--- src/rtl/uart_rx_ctrl.sv ---
// uart_rx_ctrl -- UART receive controller (8 data bits, LSB first).
//
// Detects the start bit and takes three samples around the centre of each bit.
// A majority vote of those samples gives the bit value. The block deserialises
// the data bits, optionally checks a parity bit, checks the stop bit, and
// reports the frame with one-cycle pulses. It works beside edge_bit_counter:
// this block drives the counter's enable and clear, and uses the counter's
// edge/bit counts as its bit-timing reference.
//
// Optional feature macro: UART_RX_PARITY_EN
//   defined   : a parity bit follows the data when par_en_in is set at frame
//               start (par_typ_in: 0 = even, 1 = odd).
//   undefined : frames are always 10 bits, par_en_in/par_typ_in are ignored
//               and parity_error_out is tied to 0.
//
// Ports:
//   clk              in  RX clock, prescale_in x baud
//   reset_n          in  asynchronous active-low reset
//   rx_in            in  serial line, synchronised, idle high
//   prescale_in[4:0] in  oversampling ratio (8 or 16)
//   par_en_in        in  parity bit present (latched at frame start)
//   par_typ_in       in  0 = even, 1 = odd (latched at frame start)
//   bit_cnt_in[3:0]  in  edge_bit_counter.bit_cnt_out
//   edge_cnt_in[4:0] in  edge_bit_counter.edge_cnt_out
//   en_counter_out   out counter enable (high while a frame is in progress)
//   cnt_clr_out      out one-cycle counter clear at every frame end
//   p_data_out[7:0]  out data of the last good frame
//   data_valid_out   out one-cycle pulse, good frame
//   parity_error_out out one-cycle pulse, parity mismatch
//   stop_error_out   out one-cycle pulse, stop bit sampled low
module uart_rx_ctrl (
  input  logic       clk,
  input  logic       reset_n,
  input  logic       rx_in,
  input  logic [4:0] prescale_in,
  input  logic       par_en_in,
  input  logic       par_typ_in,
  input  logic [3:0] bit_cnt_in,
  input  logic [4:0] edge_cnt_in,
  output logic       en_counter_out,
  output logic       cnt_clr_out,
  output logic [7:0] p_data_out,
  output logic       data_valid_out,
  output logic       parity_error_out,
  output logic       stop_error_out
);

  typedef enum logic [2:0] {
    IDLE,
    START,
    DATA,
`ifdef UART_RX_PARITY_EN
    PARITY,
`endif
    STOP
  } state_e;

  state_e     state_q, state_d;
  logic       s0_q, s0_d, s1_q, s1_d, s2_q, s2_d;
  logic [7:0] sr_q, sr_d;
  logic [7:0] p_data_q, p_data_d;
  logic       valid_q, valid_d;
  logic       clr_q, clr_d;
  logic       serr_q, serr_d;

  logic [4:0] half;
  logic [4:0] last_edge;
  logic       bend;
  logic       maj;

  assign half      = prescale_in >> 1;
  assign last_edge = prescale_in - 5'd1;

  assign en_counter_out = (state_q != IDLE);
  assign bend           = en_counter_out && (edge_cnt_in == last_edge);
  assign maj            = (s0_q & s1_q) | (s1_q & s2_q) | (s0_q & s2_q);

  // Three samples around the bit centre. They are taken only while the counter
  // runs, so IDLE (edge count parked at 0) cannot disturb them.
  always_comb begin
    s0_d = s0_q;
    s1_d = s1_q;
    s2_d = s2_q;
    if (en_counter_out) begin
      if (edge_cnt_in == half - 5'd1) s0_d = rx_in;
      if (edge_cnt_in == half)        s1_d = rx_in;
      if (edge_cnt_in == half + 5'd1) s2_d = rx_in;
    end
  end

`ifdef UART_RX_PARITY_EN
  logic par_en_q, par_en_d;
  logic par_typ_q, par_typ_d;
  logic perr_q, perr_d;
  logic perr_out_q, perr_out_d;
`else
  logic unused_par_inputs;
  assign unused_par_inputs = par_en_in ^ par_typ_in;
`endif

  always_comb begin
    state_d  = state_q;
    sr_d     = sr_q;
    p_data_d = p_data_q;
    valid_d  = 1'b0;
    clr_d    = 1'b0;
    serr_d   = 1'b0;
`ifdef UART_RX_PARITY_EN
    par_en_d   = par_en_q;
    par_typ_d  = par_typ_q;
    perr_d     = perr_q;
    perr_out_d = 1'b0;
`endif
    case (state_q)
      IDLE: begin
        if (!rx_in) begin
          state_d = START;
`ifdef UART_RX_PARITY_EN
          // Parity settings are frozen for the whole frame.
          par_en_d  = par_en_in;
          par_typ_d = par_typ_in;
          perr_d    = 1'b0;
`endif
        end
      end
      START: begin
        if (bend) begin
          if (maj) begin
            // The line went back high before the bit centre, so this was a glitch.
            state_d = IDLE;
            clr_d   = 1'b1;
          end else begin
            state_d = DATA;
          end
        end
      end
      DATA: begin
        if (bend) begin
          sr_d = {maj, sr_q[7:1]};
          if (bit_cnt_in == 4'd8) begin
`ifdef UART_RX_PARITY_EN
            state_d = par_en_q ? PARITY : STOP;
`else
            state_d = STOP;
`endif
          end
        end
      end
`ifdef UART_RX_PARITY_EN
      PARITY: begin
        if (bend) begin
          perr_d  = (maj != (par_typ_q ? ~^sr_q : ^sr_q));
          state_d = STOP;
        end
      end
`endif
      STOP: begin
        if (bend) begin
          state_d = IDLE;
          clr_d   = 1'b1;
          // A stop error outranks a parity error, and either error blocks the data.
          if (!maj) begin
            serr_d = 1'b1;
`ifdef UART_RX_PARITY_EN
          end else if (perr_q) begin
            perr_out_d = 1'b1;
`endif
          end else begin
            valid_d  = 1'b1;
            p_data_d = sr_q;
          end
        end
      end
      default: state_d = IDLE;
    endcase
  end

  always_ff @(posedge clk or negedge reset_n) begin
    if (!reset_n) begin
      state_q  <= IDLE;
      s0_q     <= 1'b0;
      s1_q     <= 1'b0;
      s2_q     <= 1'b0;
      sr_q     <= '0;
      p_data_q <= '0;
      valid_q  <= 1'b0;
      clr_q    <= 1'b0;
      serr_q   <= 1'b0;
    end else begin
      state_q  <= state_d;
      s0_q     <= s0_d;
      s1_q     <= s1_d;
      s2_q     <= s2_d;
      sr_q     <= sr_d;
      p_data_q <= p_data_d;
      valid_q  <= valid_d;
      clr_q    <= clr_d;
      serr_q   <= serr_d;
    end
  end

`ifdef UART_RX_PARITY_EN
  always_ff @(posedge clk or negedge reset_n) begin
    if (!reset_n) begin
      par_en_q   <= 1'b0;
      par_typ_q  <= 1'b0;
      perr_q     <= 1'b0;
      perr_out_q <= 1'b0;
    end else begin
      par_en_q   <= par_en_d;
      par_typ_q  <= par_typ_d;
      perr_q     <= perr_d;
      perr_out_q <= perr_out_d;
    end
  end
  assign parity_error_out = perr_out_q;
`else
  assign parity_error_out = 1'b0;
`endif

  assign cnt_clr_out    = clr_q;
  assign p_data_out     = p_data_q;
  assign data_valid_out = valid_q;
  assign stop_error_out = serr_q;

endmodule
--- config.mk ---
export PLATFORM = asap7
export DESIGN_NAME = uart_rx_ctrl
export DESIGN_NICKNAME = d
export VERILOG_FILES = /design/src/rtl/uart_rx_ctrl.sv
export SDC_FILE = /design/constraint.sdc
export NUM_CORES = 1
export LEC_CHECK = 0
export BUFFER_PORTS_ARGS = -buffer_cell BUFx2_ASAP7_75t_R
export CORE_ASPECT_RATIO = 2
export CORE_MARGIN = 1
export CORE_UTILIZATION = 30
export CORNER = TC
export CTS_BUF_LIST = BUFx2_ASAP7_75t_R
export CTS_CLUSTER_DIAMETER = 8
export DETAILED_ROUTE_END_ITERATION = 7
export GPL_TIMING_DRIVEN = 1
export PLACE_DENSITY = 0.47
export SETUP_SLACK_MARGIN = 15.0
export SLEW_MARGIN = 40
export SYNTH_ARGS = -nofsm -noshare
export SYNTH_HDL_FRONTEND = slang
export SYNTH_SLANG_ARGS = --single-unit
--- constraint.sdc ---
# times in ps, capacitances in fF
create_clock -name clk -period 450 [get_ports clk]
set_input_delay 90 -clock clk [delete_from_list [all_inputs] [get_ports clk]]
set_output_delay 90 -clock clk [all_outputs]
set_load 5 [all_outputs]
--- asap7_excerpts/config.mk ---
# Excerpt of asap7/config.mk
# The design's config.mk overrides what is set with ?=.
export DONT_USE_CELLS          = *x1p*_ASAP7* *xp*_ASAP7*
export DONT_USE_CELLS          += SDF* ICG*
export IO_PLACER_H             ?= M4
export IO_PLACER_V             ?= M5
export PLACE_DENSITY ?= 0.60
export MIN_ROUTING_LAYER       ?= M2
export MIN_CLK_ROUTING_LAYER   ?= M4
export MAX_ROUTING_LAYER       ?= M7
--- asap7_excerpts/tech.lef ---
# Excerpt of asap7/lef/asap7_tech_1x_201209.lef
LAYER M2
  TYPE ROUTING ;
  DIRECTION HORIZONTAL ;
  WIDTH 0.018 ;
  PITCH 0.045 0.036 ;
END M2
LAYER M3
  TYPE ROUTING ;
  DIRECTION VERTICAL ;
  PITCH 0.036 ;
  WIDTH 0.018 ;
END M3
LAYER M4
  TYPE ROUTING ;
  DIRECTION HORIZONTAL ;
  PITCH 0.048 ;
  WIDTH 0.024 ;
END M4
LAYER M5
  TYPE ROUTING ;
  DIRECTION VERTICAL ;
  PITCH 0.048 ;
  WIDTH 0.024 ;
END M5
LAYER M6
  TYPE ROUTING ;
  DIRECTION HORIZONTAL ;
  PITCH 0.064 ;
  WIDTH 0.032 ;
END M6
LAYER M7
  TYPE ROUTING ;
  DIRECTION VERTICAL ;
  PITCH 0.064 ;
  WIDTH 0.032 ;
  TYPE ROUTING ;
  DIRECTION VERTICAL ;
END M7
# Excerpt of asap7/lef/asap7sc7p5t_28_R_1x_220121a.lef
SITE asap7sc7p5t
  CLASS CORE ;
  SIZE 0.054 BY 0.270 ;
END asap7sc7p5t
--- asap7_excerpts/setRC.tcl ---
# Excerpt of asap7/setRC.tcl
# Resistance in kohm and capacitance in fF, per um of wire. Final timing uses extracted values instead.
set_layer_rc -layer M2 -resistance 4.62311E-02 -capacitance 1.84542E-01
set_layer_rc -layer M3 -resistance 3.63251E-02 -capacitance 1.53955E-01
set_layer_rc -layer M4 -resistance 2.03083E-02 -capacitance 1.89434E-01
set_layer_rc -layer M5 -resistance 1.93005E-02 -capacitance 1.71593E-01
set_layer_rc -layer M6 -resistance 1.18619E-02 -capacitance 1.76146E-01
set_layer_rc -layer M7 -resistance 1.25311E-02 -capacitance 1.47030E-01
set_wire_rc -signal -resistance 3.23151E-02 -capacitance 1.73323E-01
set_wire_rc -clock -resistance 5.13971E-02 -capacitance 1.44549E-01
--- asap7_excerpts/cells.lib ---
/* Excerpt of the cell library that the flow read, with its values unchanged. It holds, for a
   selection of cell families, the type with the most instances after synthesis. Some cells of the
   worst setup path after layout are included. Delay tables are given for some arcs of that path,
   cut to the rows and columns near its slews and loads. Where several tables fit an arc's edges,
   the slowest sets its delay; tables that set no delay on this path are left out. Units and nominal
   conditions, the same in each file, are given once. Everything else is left out. */
/* asap7/lib/NLDM/asap7sc7p5t_AO_RVT_TT_nldm_211120.lib.gz */
library (asap7sc7p5t_AO_RVT_TT_nldm_211120) {
  delay_model : table_lookup;
  capacitive_load_unit (1,ff);
  leakage_power_unit : "1pW";
  time_unit : "1ps";
  voltage_unit : "1V";
  nom_temperature : 25;
  nom_voltage : 0.7;
  operating_conditions (PVT_0P7V_25C) {
    process : 1;
    temperature : 25;
    voltage : 0.7;
  }
  lu_table_template (delay_template_7x7_x1) {
    variable_1 : input_net_transition;
    variable_2 : total_output_net_capacitance;
  }
  cell (AOI21x1_ASAP7_75t_R) {
    area : 0.11664;
    leakage_power () {
      value : 126.959;
    }
    pin (Y) {
      direction : output;
      function : "(!A1 * !B) + (!A2 * !B)";
      max_capacitance : 23.04;
      timing () {
        related_pin : "A2";
        timing_sense : negative_unate;
        timing_type : combinational;
        cell_rise (delay_template_7x7_x1) {
          index_1 ("20, 40, 80");
          index_2 ("0.36, 0.72, 1.44");
          values ( \
            "12.4691, 14.1163, 17.1697", \
            "15.6743, 17.6764, 21.3561", \
            "20.0445, 22.7222, 27.3163" \
          );
        }
      }
    }
    pin (A1) {
      direction : input;
      capacitance : 1.11252;
    }
    pin (A2) {
      direction : input;
      capacitance : 0.963289;
    }
    pin (B) {
      direction : input;
      capacitance : 1.13437;
    }
  }
}
/* asap7/lib/NLDM/asap7sc7p5t_INVBUF_RVT_TT_nldm_220122.lib.gz */
library (asap7sc7p5t_INVBUF_RVT_TT_nldm_211120) {
  lu_table_template (delay_template_7x7_x1) {
    variable_1 : input_net_transition;
    variable_2 : total_output_net_capacitance;
  }
  cell (BUFx2_ASAP7_75t_R) {
    area : 0.0729;
    pin (Y) {
      direction : output;
      function : "A";
      max_capacitance : 92.16;
      timing () {
        related_pin : "A";
        timing_sense : positive_unate;
        timing_type : combinational;
        cell_fall (delay_template_7x7_x1) {
          index_1 ("5, 10");
          index_2 ("2.88, 5.76, 11.52");
          values ( \
            "21.5177, 26.7805, 36.4587", \
            "23.2247, 28.4881, 38.1668" \
          );
        }
      }
    }
    pin (A) {
      direction : input;
      capacitance : 0.534279;
    }
  }
  cell (INVx1_ASAP7_75t_R) {
    area : 0.04374;
    leakage_power () {
      value : 51.1588;
    }
    pin (Y) {
      direction : output;
      function : "!A";
      max_capacitance : 46.08;
    }
    pin (A) {
      direction : input;
      capacitance : 0.619928;
    }
  }
}
/* asap7/lib/NLDM/asap7sc7p5t_OA_RVT_TT_nldm_211120.lib.gz */
library (asap7sc7p5t_OA_RVT_TT_nldm_211120) {
  lu_table_template (delay_template_7x7_x1) {
    variable_1 : input_net_transition;
    variable_2 : total_output_net_capacitance;
  }
  cell (OA21x2_ASAP7_75t_R) {
    area : 0.10206;
    pin (Y) {
      direction : output;
      function : "(A1 * B) + (A2 * B)";
      max_capacitance : 92.16;
      timing () {
        related_pin : "B";
        timing_sense : positive_unate;
        timing_type : combinational;
        when : "(A1 * !A2)";
        cell_fall (delay_template_7x7_x1) {
          index_1 ("20, 40, 80");
          index_2 ("1.44, 2.88");
          values ( \
            "22.3075, 25.2924", \
            "28.3945, 31.4929", \
            "36.7889, 40.1235" \
          );
        }
      }
    }
    pin (A1) {
      direction : input;
      capacitance : 0.554684;
    }
    pin (A2) {
      direction : input;
      capacitance : 0.584891;
    }
    pin (B) {
      direction : input;
      capacitance : 0.572654;
    }
  }
}
/* asap7/lib/NLDM/asap7sc7p5t_SEQ_RVT_TT_nldm_220123.lib */
library (asap7sc7p5t_SEQ_RVT_TT_nldm_220123) {
  cell (DFFASRHQNx1_ASAP7_75t_R) {
    area : 0.37908;
    leakage_power () {
      value : 288.555;
    }
    pin (QN) {
      direction : output;
      function : "IQN";
      max_capacitance : 46.08;
    }
    pin (CLK) {
      direction : input;
      capacitance : 0.462899;
    }
    pin (D) {
      direction : input;
      capacitance : 0.561679;
    }
    pin (RESETN) {
      direction : input;
      capacitance : 0.73979;
    }
    pin (SETN) {
      direction : input;
      capacitance : 1.07945;
    }
    ff (IQN,IQNN) {
      clear : "!SETN";
      clocked_on : "CLK";
      next_state : "!D";
      preset : "!RESETN";
    }
  }
}
/* asap7/lib/NLDM/asap7sc7p5t_SIMPLE_RVT_TT_nldm_211120.lib.gz */
library (asap7sc7p5t_SIMPLE_RVT_TT_nldm_211120) {
  lu_table_template (delay_template_7x7_x1) {
    variable_1 : input_net_transition;
    variable_2 : total_output_net_capacitance;
  }
  cell (AND2x2_ASAP7_75t_R) {
    area : 0.08748;
    leakage_power () {
      value : 149.786;
    }
    pin (Y) {
      direction : output;
      function : "(A * B)";
      max_capacitance : 92.16;
    }
    pin (A) {
      direction : input;
      capacitance : 0.483326;
    }
    pin (B) {
      direction : input;
      capacitance : 0.526322;
    }
  }
  cell (OR5x1_ASAP7_75t_R) {
    area : 0.11664;
    pin (Y) {
      direction : output;
      function : "(A) + (B) + (C) + (D) + (E)";
      max_capacitance : 46.08;
      timing () {
        related_pin : "E";
        timing_sense : positive_unate;
        timing_type : combinational;
        cell_fall (delay_template_7x7_x1) {
          index_1 ("20, 40, 80");
          index_2 ("1.44, 2.88, 5.76");
          values ( \
            "52.9409, 60.2208, 72.0801", \
            "56.1852, 63.4548, 75.3126", \
            "61.1164, 68.4875, 80.4544" \
          );
        }
      }
    }
    pin (A) {
      direction : input;
      capacitance : 0.516661;
    }
    pin (B) {
      direction : input;
      capacitance : 0.469667;
    }
    pin (C) {
      direction : input;
      capacitance : 0.468006;
    }
    pin (D) {
      direction : input;
      capacitance : 0.468636;
    }
    pin (E) {
      direction : input;
      capacitance : 0.505944;
    }
  }
  cell (XNOR2x1_ASAP7_75t_R) {
    area : 0.17496;
    pin (Y) {
      direction : output;
      function : "(A * B) + (!A * !B)";
      max_capacitance : 46.08;
      timing () {
        related_pin : "B";
        timing_sense : positive_unate;
        timing_type : combinational;
        when : "A";
        cell_fall (delay_template_7x7_x1) {
          index_1 ("20, 40");
          index_2 ("1.44, 2.88");
          values ( \
            "25.1206, 29.5674", \
            "30.9651, 35.5032" \
          );
        }
      }
    }
    pin (A) {
      direction : input;
      capacitance : 1.51956;
    }
    pin (B) {
      direction : input;
      capacitance : 1.51635;
    }
  }
}
Word-level counts from Yosys, hierarchy flattened
Index checks and enable logic that the tools add are counted.
- multiplexer cells: 15
- reduce and logical (&&, ||, !) cells: 9
- bitwise logic cells: 5
- add/subtract/negate cells: 3
- equal/unequal tests: 13
- operators by type and width (operator ; number):
    == test 5 bit ; 3
    2-to-1 mux 3 bit ; 5
    one-hot mux 3 bit (4 select lines) ; 1
    != test 2 bit, second input constant ; 5
    AND reduction 2 bit ; 4
    2-to-1 mux 1 bit ; 7
    == test 3 x 2 -> 1 bit, second input constant ; 2
    adder 4 x 1 -> 5 bit, second input constant ; 1
    == test 5 x 4 -> 1 bit ; 1
    AND reduction 5 bit ; 1
    subtractor 4 x 1 -> 5 bit, second input constant ; 1
    subtractor 5 x 1 -> 5 bit, second input constant ; 1
    == test 4 bit, second input constant ; 1
    AND 1 bit ; 3
    == test 3 x 1 -> 1 bit, second input constant ; 1
    logical NOT 3 bit ; 1
    AND reduction 3 bit ; 1
    nonzero test 3 bit ; 1
    2-to-1 mux 2 bit ; 1
    bitwise OR 1 bit ; 2
    one-hot mux 1 bit (2 select lines) ; 1
    logical AND 1 bit ; 1
- word-level logic and storage cells: 54
- flip-flop bits (word level): 25
- output and inout bits: 13

Logic depth before layout (Yosys ltp)
- depth in word-level cells: 6
- depth in mapped cells: 8
- depth with buffers taken out: 6

Least setup slack after synthesis
OpenSTA, ideal clock, no wires.
- path type: input-to-reg
- from: input prescale_in[2]
- to: register sr_q[1]
- buffers on the path: 2
- setup slack: 119.7 ps
- data arrival time: 305.6 ps
- library setup time: 24.7 ps
- stages: 8
- cell sequence: BUFx6f XNOR2x1 OR5x1 OA21x2 AO21x2 OR3x1 BUFx6f AOI21x1
- cells in the longest elaborated chain, start to end: 4
- ends and longest elaborated chain (item ; line ; text):
    start: declaration ; 35 ; input logic [4:0] prescale_in,
    subtractor 5 x 1 -> 5 bit ; 72 ; assign last_edge = prescale_in - 5'd1;
    == test 5 bit ; 75 ; assign bend = en_counter_out && (edge_cnt_in == last_edge);
    logical AND 1 bit ; 75 ;
    AND reduction 2 bit (no source line) ; -- ;
    end signal: assignment ; 194 ; sr_q <= sr_d;
    end: declaration ; 60 ; logic [7:0] sr_q, sr_d;
No other way between the ends.
A chain may end at the register's enable or synchronous reset.

Worst setup path in the final report
- from: input edge_cnt_in[2]
- to: register sr_q[6]
- cells in the longest elaborated chain, start to end: 3
- ends and longest elaborated chain (item ; line ; text):
    start: declaration ; 39 ; input logic [4:0] edge_cnt_in,
    == test 5 bit ; 75 ;
    logical AND 1 bit ; 75 ;
    AND reduction 2 bit (no source line) ; -- ;
No other way between the ends.

The excerpt's cells in the synthesized netlist
- cells by type (library cell ; number ; area (um^2)):
    DFFASRHQNx1 ; 24 ; 9.098
    INVx1 ; 24 ; 1.050
    AND2x2 ; 23 ; 2.012
    AOI21x1 ; 18 ; 2.100
    OA21x2 ; 5 ; 0.510
    BUFx2 ; 4 ; 0.292
    OR5x1 ; 2 ; 0.233
    XNOR2x1 ; 1 ; 0.175
    types not in the excerpt (25) ; 65 ; 7.596
    all cells ; 166 ; 23.066

Slew, load and delay along the final worst setup path
Extracted parasitics: loads include the wires, and delays are computed at the effective capacitance, not at the whole load.
- path type: input-to-reg
- arrival at the input port: 90.0 ps
- arcs (library cell ; arc ; transitions ; wire delay to the input (ps) ; input slew (ps) ; fanout ; load (fF) ; cell delay (ps)):
    BUFx2 ; A->Y ; fall->fall ; 0.0 ; 0.1 ; 7 ; 7.70 ; 27.9
    XNOR2x1 ; B->Y ; fall->fall ; 1.4 ; 32.2 ; 2 ; 1.62 ; 29.2
    OR5x1 ; E->Y ; fall->fall ; 0.1 ; 20.1 ; 2 ; 1.92 ; 55.3
    OA21x2 ; B->Y ; fall->fall ; 0.1 ; 25.4 ; 2 ; 1.53 ; 24.1
    AO21x2 ; A2->Y ; fall->fall ; 0.1 ; 11.7 ; 4 ; 4.31 ; 31.4
    OR3x1 ; C->Y ; fall->fall ; 0.7 ; 22.3 ; 8 ; 8.94 ; 61.1
    AOI21x1 ; A2->Y ; fall->rise ; 1.9 ; 71.3 ; 1 ; 0.68 ; 21.3
- data arrival time: 344.7 ps
- required time: 478.9 ps
- setup slack: 134.2 ps

==> impl_metrics.csv <==
group,metric,value,unit
clocking,cts.sinks,24,
clocking,cts_hold_buf,0,
worst_setup_path,cp-start-kind,"input port",
grt,busiest_layer,"M3",
yosys,yosys-top-cells-count,"24 x DFFASRHQNx1, 24 x INVx1, 23 x AND2x2",
grt,grt_max_degree,25,
cells_and_area,n_antenna_cell,0,
yosys,synth_area,23.1,um^2
clocking,cts_buffers,3,
timing,fin_crit_sh,70.2,%
yosys,ys_seq_area_share,39.4,%
floorplanning,coreArea,74.8,um^2
grt,grt_util_m2,7.26,%
worst_setup_path,crit_required,479,ps
placed_design,placed_cells,298,
timing,min_period,316,ps
worst_setup_path,crit_arrival,345,ps
clocking,tritoncts,"done",
yosys,synth_top_cell_by_area,"DFFASRHQNx1",
timing,fin_ws,134,ps
yosys,ys_types,33,
floorplanning,die_w,8.20,um
clocking,cts_root_buf,"BUFx2",
detailed_routing,detail_route.first_pass.iterations,2,
cells_and_area,fillers,408,
pwr,power,0.160,mW
detailed_routing,drt-total-wl,407,um
timing,max_freq,3170,MHz
detailed_routing,dr_total_vias,1488,
worst_setup_path,end_kind,"register",
clocking,cts_resized,0,
worst_setup_path,path_class,"in2reg",
yosys,synth_top_area_share,39.4,%
yosys,synth_area_leaders,"DFFASRHQNx1 39%, AOI21x1 9.1%, AND2x2 8.7%, INVx1 4.6%, XNOR2x2 4.2%",
cells_and_area,register_area,9.10,um^2
detailed_routing,vias_per_cell,4.94,
timing,tns,0,ps
grt,track_usage,4.66,%
timing,slew_violations,0,
clocking,clkTransAtPathRegs,37,ps
cells_and_area,multi_input_area,11.9,um^2
grt,use_m4,2.11,%
hold_path,hold_path.class,"in2async",
detailed_routing,drc,0,
grt,grt_pass1_wl,685,um
floorplanning,chipHeight,14.4,um
placed_design,io_buffers,28,
clocking,cts_max_path_buffers,2,
pwr,irDropWorstVdd,0.00111,V
clocking,clk_latency,49,ps
yosys,synthCells,166,
clocking,h-tree-depth,1,
yosys,avgSynthCellArea,0.139,um^2
yosys,yosysWarnings,1,
timing,tightest_slew,107,ps
timing,setup_viol,0,
clocking,cts_setup_buffers,0,
pwr,power_density,5690,nW/um^2
worst_setup_path,crit_fanout,8,
placed_design,hpwlAfterDp,345,um
pwr,p_leak,19.9,nW
grt,grt-ovfl-total,0,
run,drv_cap,0,
yosys,ys_seq_elements,24,
detailed_routing,drt_first_iter_violations,8,
cells_and_area,final_layout_size_suffix_gt1_share,36.5,%
timing,max-slew-margin-rel,66.6,%
detailed_routing,wl_per_cell,1.35,um
floorplanning,dieArea,118,um^2
yosys,async_reset_ff_share,100,%
status,status,"completed",
floorplanning,start_util,30.8,%
detailed_routing,antenna_left,0,
grt,grt_pass1_vias,1533,
timing,fin_skew,4.42,ps
cells_and_area,nets,232,
timing,rsz0062_at_grt,"false",
cells_and_area,finalNonFillerCells,301,
yosys,synthFlopType,"DFFASRHQNx1",
timing,finalHoldViolCount,0,
floorplanning,ios,32,
placed_design,dp_slack,75.5,ps
floorplanning,rows,45,
grt,grt_use_m3,11.1,%
cells_and_area,syn_to_final_growth,21.6,%
placed_design,gp_congestion,0.536,
-- report_power, final --
part	switching [mW]	internal [mW]
clock	0.0176	0.00700
combinational	0.0287	0.0282
sequential	0.0128	0.0652
total	0.0591	0.100
-- final timing paths --
path	cells after the start	end	start	slack (ps)
setup / recovery	7	sr_q[6]	edge_cnt_in[2]	134
hold / removal	1	data_valid_out	reset_n	47
setup reg to reg	6	s2_q	state_q[1]	197
hold reg to reg	1	p_data_out[0]	sr_q[0]	58
max in group asynchronous	1	s2_q	reset_n	371
min in group clk	1	p_data_out[0]	sr_q[0]	58
-- cell families (layout without fill, tap and decap cells) --
| logic type | after synthesis | after routing | synth area share [%] |
|---|---|---|---|
| simple gates | 53 | 53 | 21.9 |
| compound gates | 42 | 42 | 21.5 |
| xor+xnor | 11 | 11 | 7.77 |
| flops | 24 | 24 | 39.4 |
| fa+ha+maj | 1 | 1 | 0.569 |
| other cells | 2 | 25 | 0.379 |
| buf+inv | 33 | 55 | 8.47 |
-- layout make-up --
type                       count  area share, %
multi-input combinational    107           42.5
sequential                    24           32.4
tap                           90           9.36
timing repair buffer          28           7.28
tie                           25           3.90
inverter                      24           3.74
clock buffer                   3          0.780
-- metrics by stage --
stage	hold slack, ps	utilization, %	instance area [um^2]
after global placement	60.6	37.2	27.8
after detailed placement	61.1	37.2	27.8
after floorplan	58.8	-	24.1
after CTS	49.2	37.5	28.1
after global routing	47.1	37.5	28.1
final	47.3	37.5	28.1
-- metal layers --
| metal | part of all wire (%) | routed length (um) |
|---|---|---|
| M2 | 30 | 123 |
| M7 | 0 | 0 |
| M5 | 2.7 | 11 |
| M3 | 58 | 237 |
| M6 | 0 | 0 |
| M4 | 8.4 | 34 |
-- cells in the final DEF, fill, tap and decap left out, drive strengths merged, types with 3 or more instances in the layout --
| master | synthesis | layout |
|---|---|---|
| OR4 | 3 | 3 |
| TIEHI | 1 | 24 |
| OA21 | 5 | 5 |
| XNOR2 | 7 | 7 |
| DFFASRHQN | 24 | 24 |
| XOR2 | 4 | 4 |
| AND2 | 23 | 23 |
| NAND2 | 5 | 5 |
| OA211 | 3 | 3 |
| BUF | 9 | 31 |
| NOR2 | 4 | 4 |
| NOR3 | 3 | 3 |
| AOI21 | 18 | 18 |
| OR3 | 6 | 6 |
| AO21 | 10 | 10 |
| INV | 24 | 24 |
-- state kept, by name, indices dropped and copies added, names as in the netlist --
signal	flops
stop_error_out	1
cnt_clr_out	1
sr_q	8
s2_q	1
s0_q	1
p_data_out	8
data_valid_out	1
state_q	2
s1_q	1
-- critical path: stages --
cell and delay, ps:
BUFx2 28, XNOR2x1 29, OR5x1 55, OA21x2 24, AO21x2 31, OR3x1 61
AOI21x1 21
Note: power is estimated with default switching activity, not from simulation.
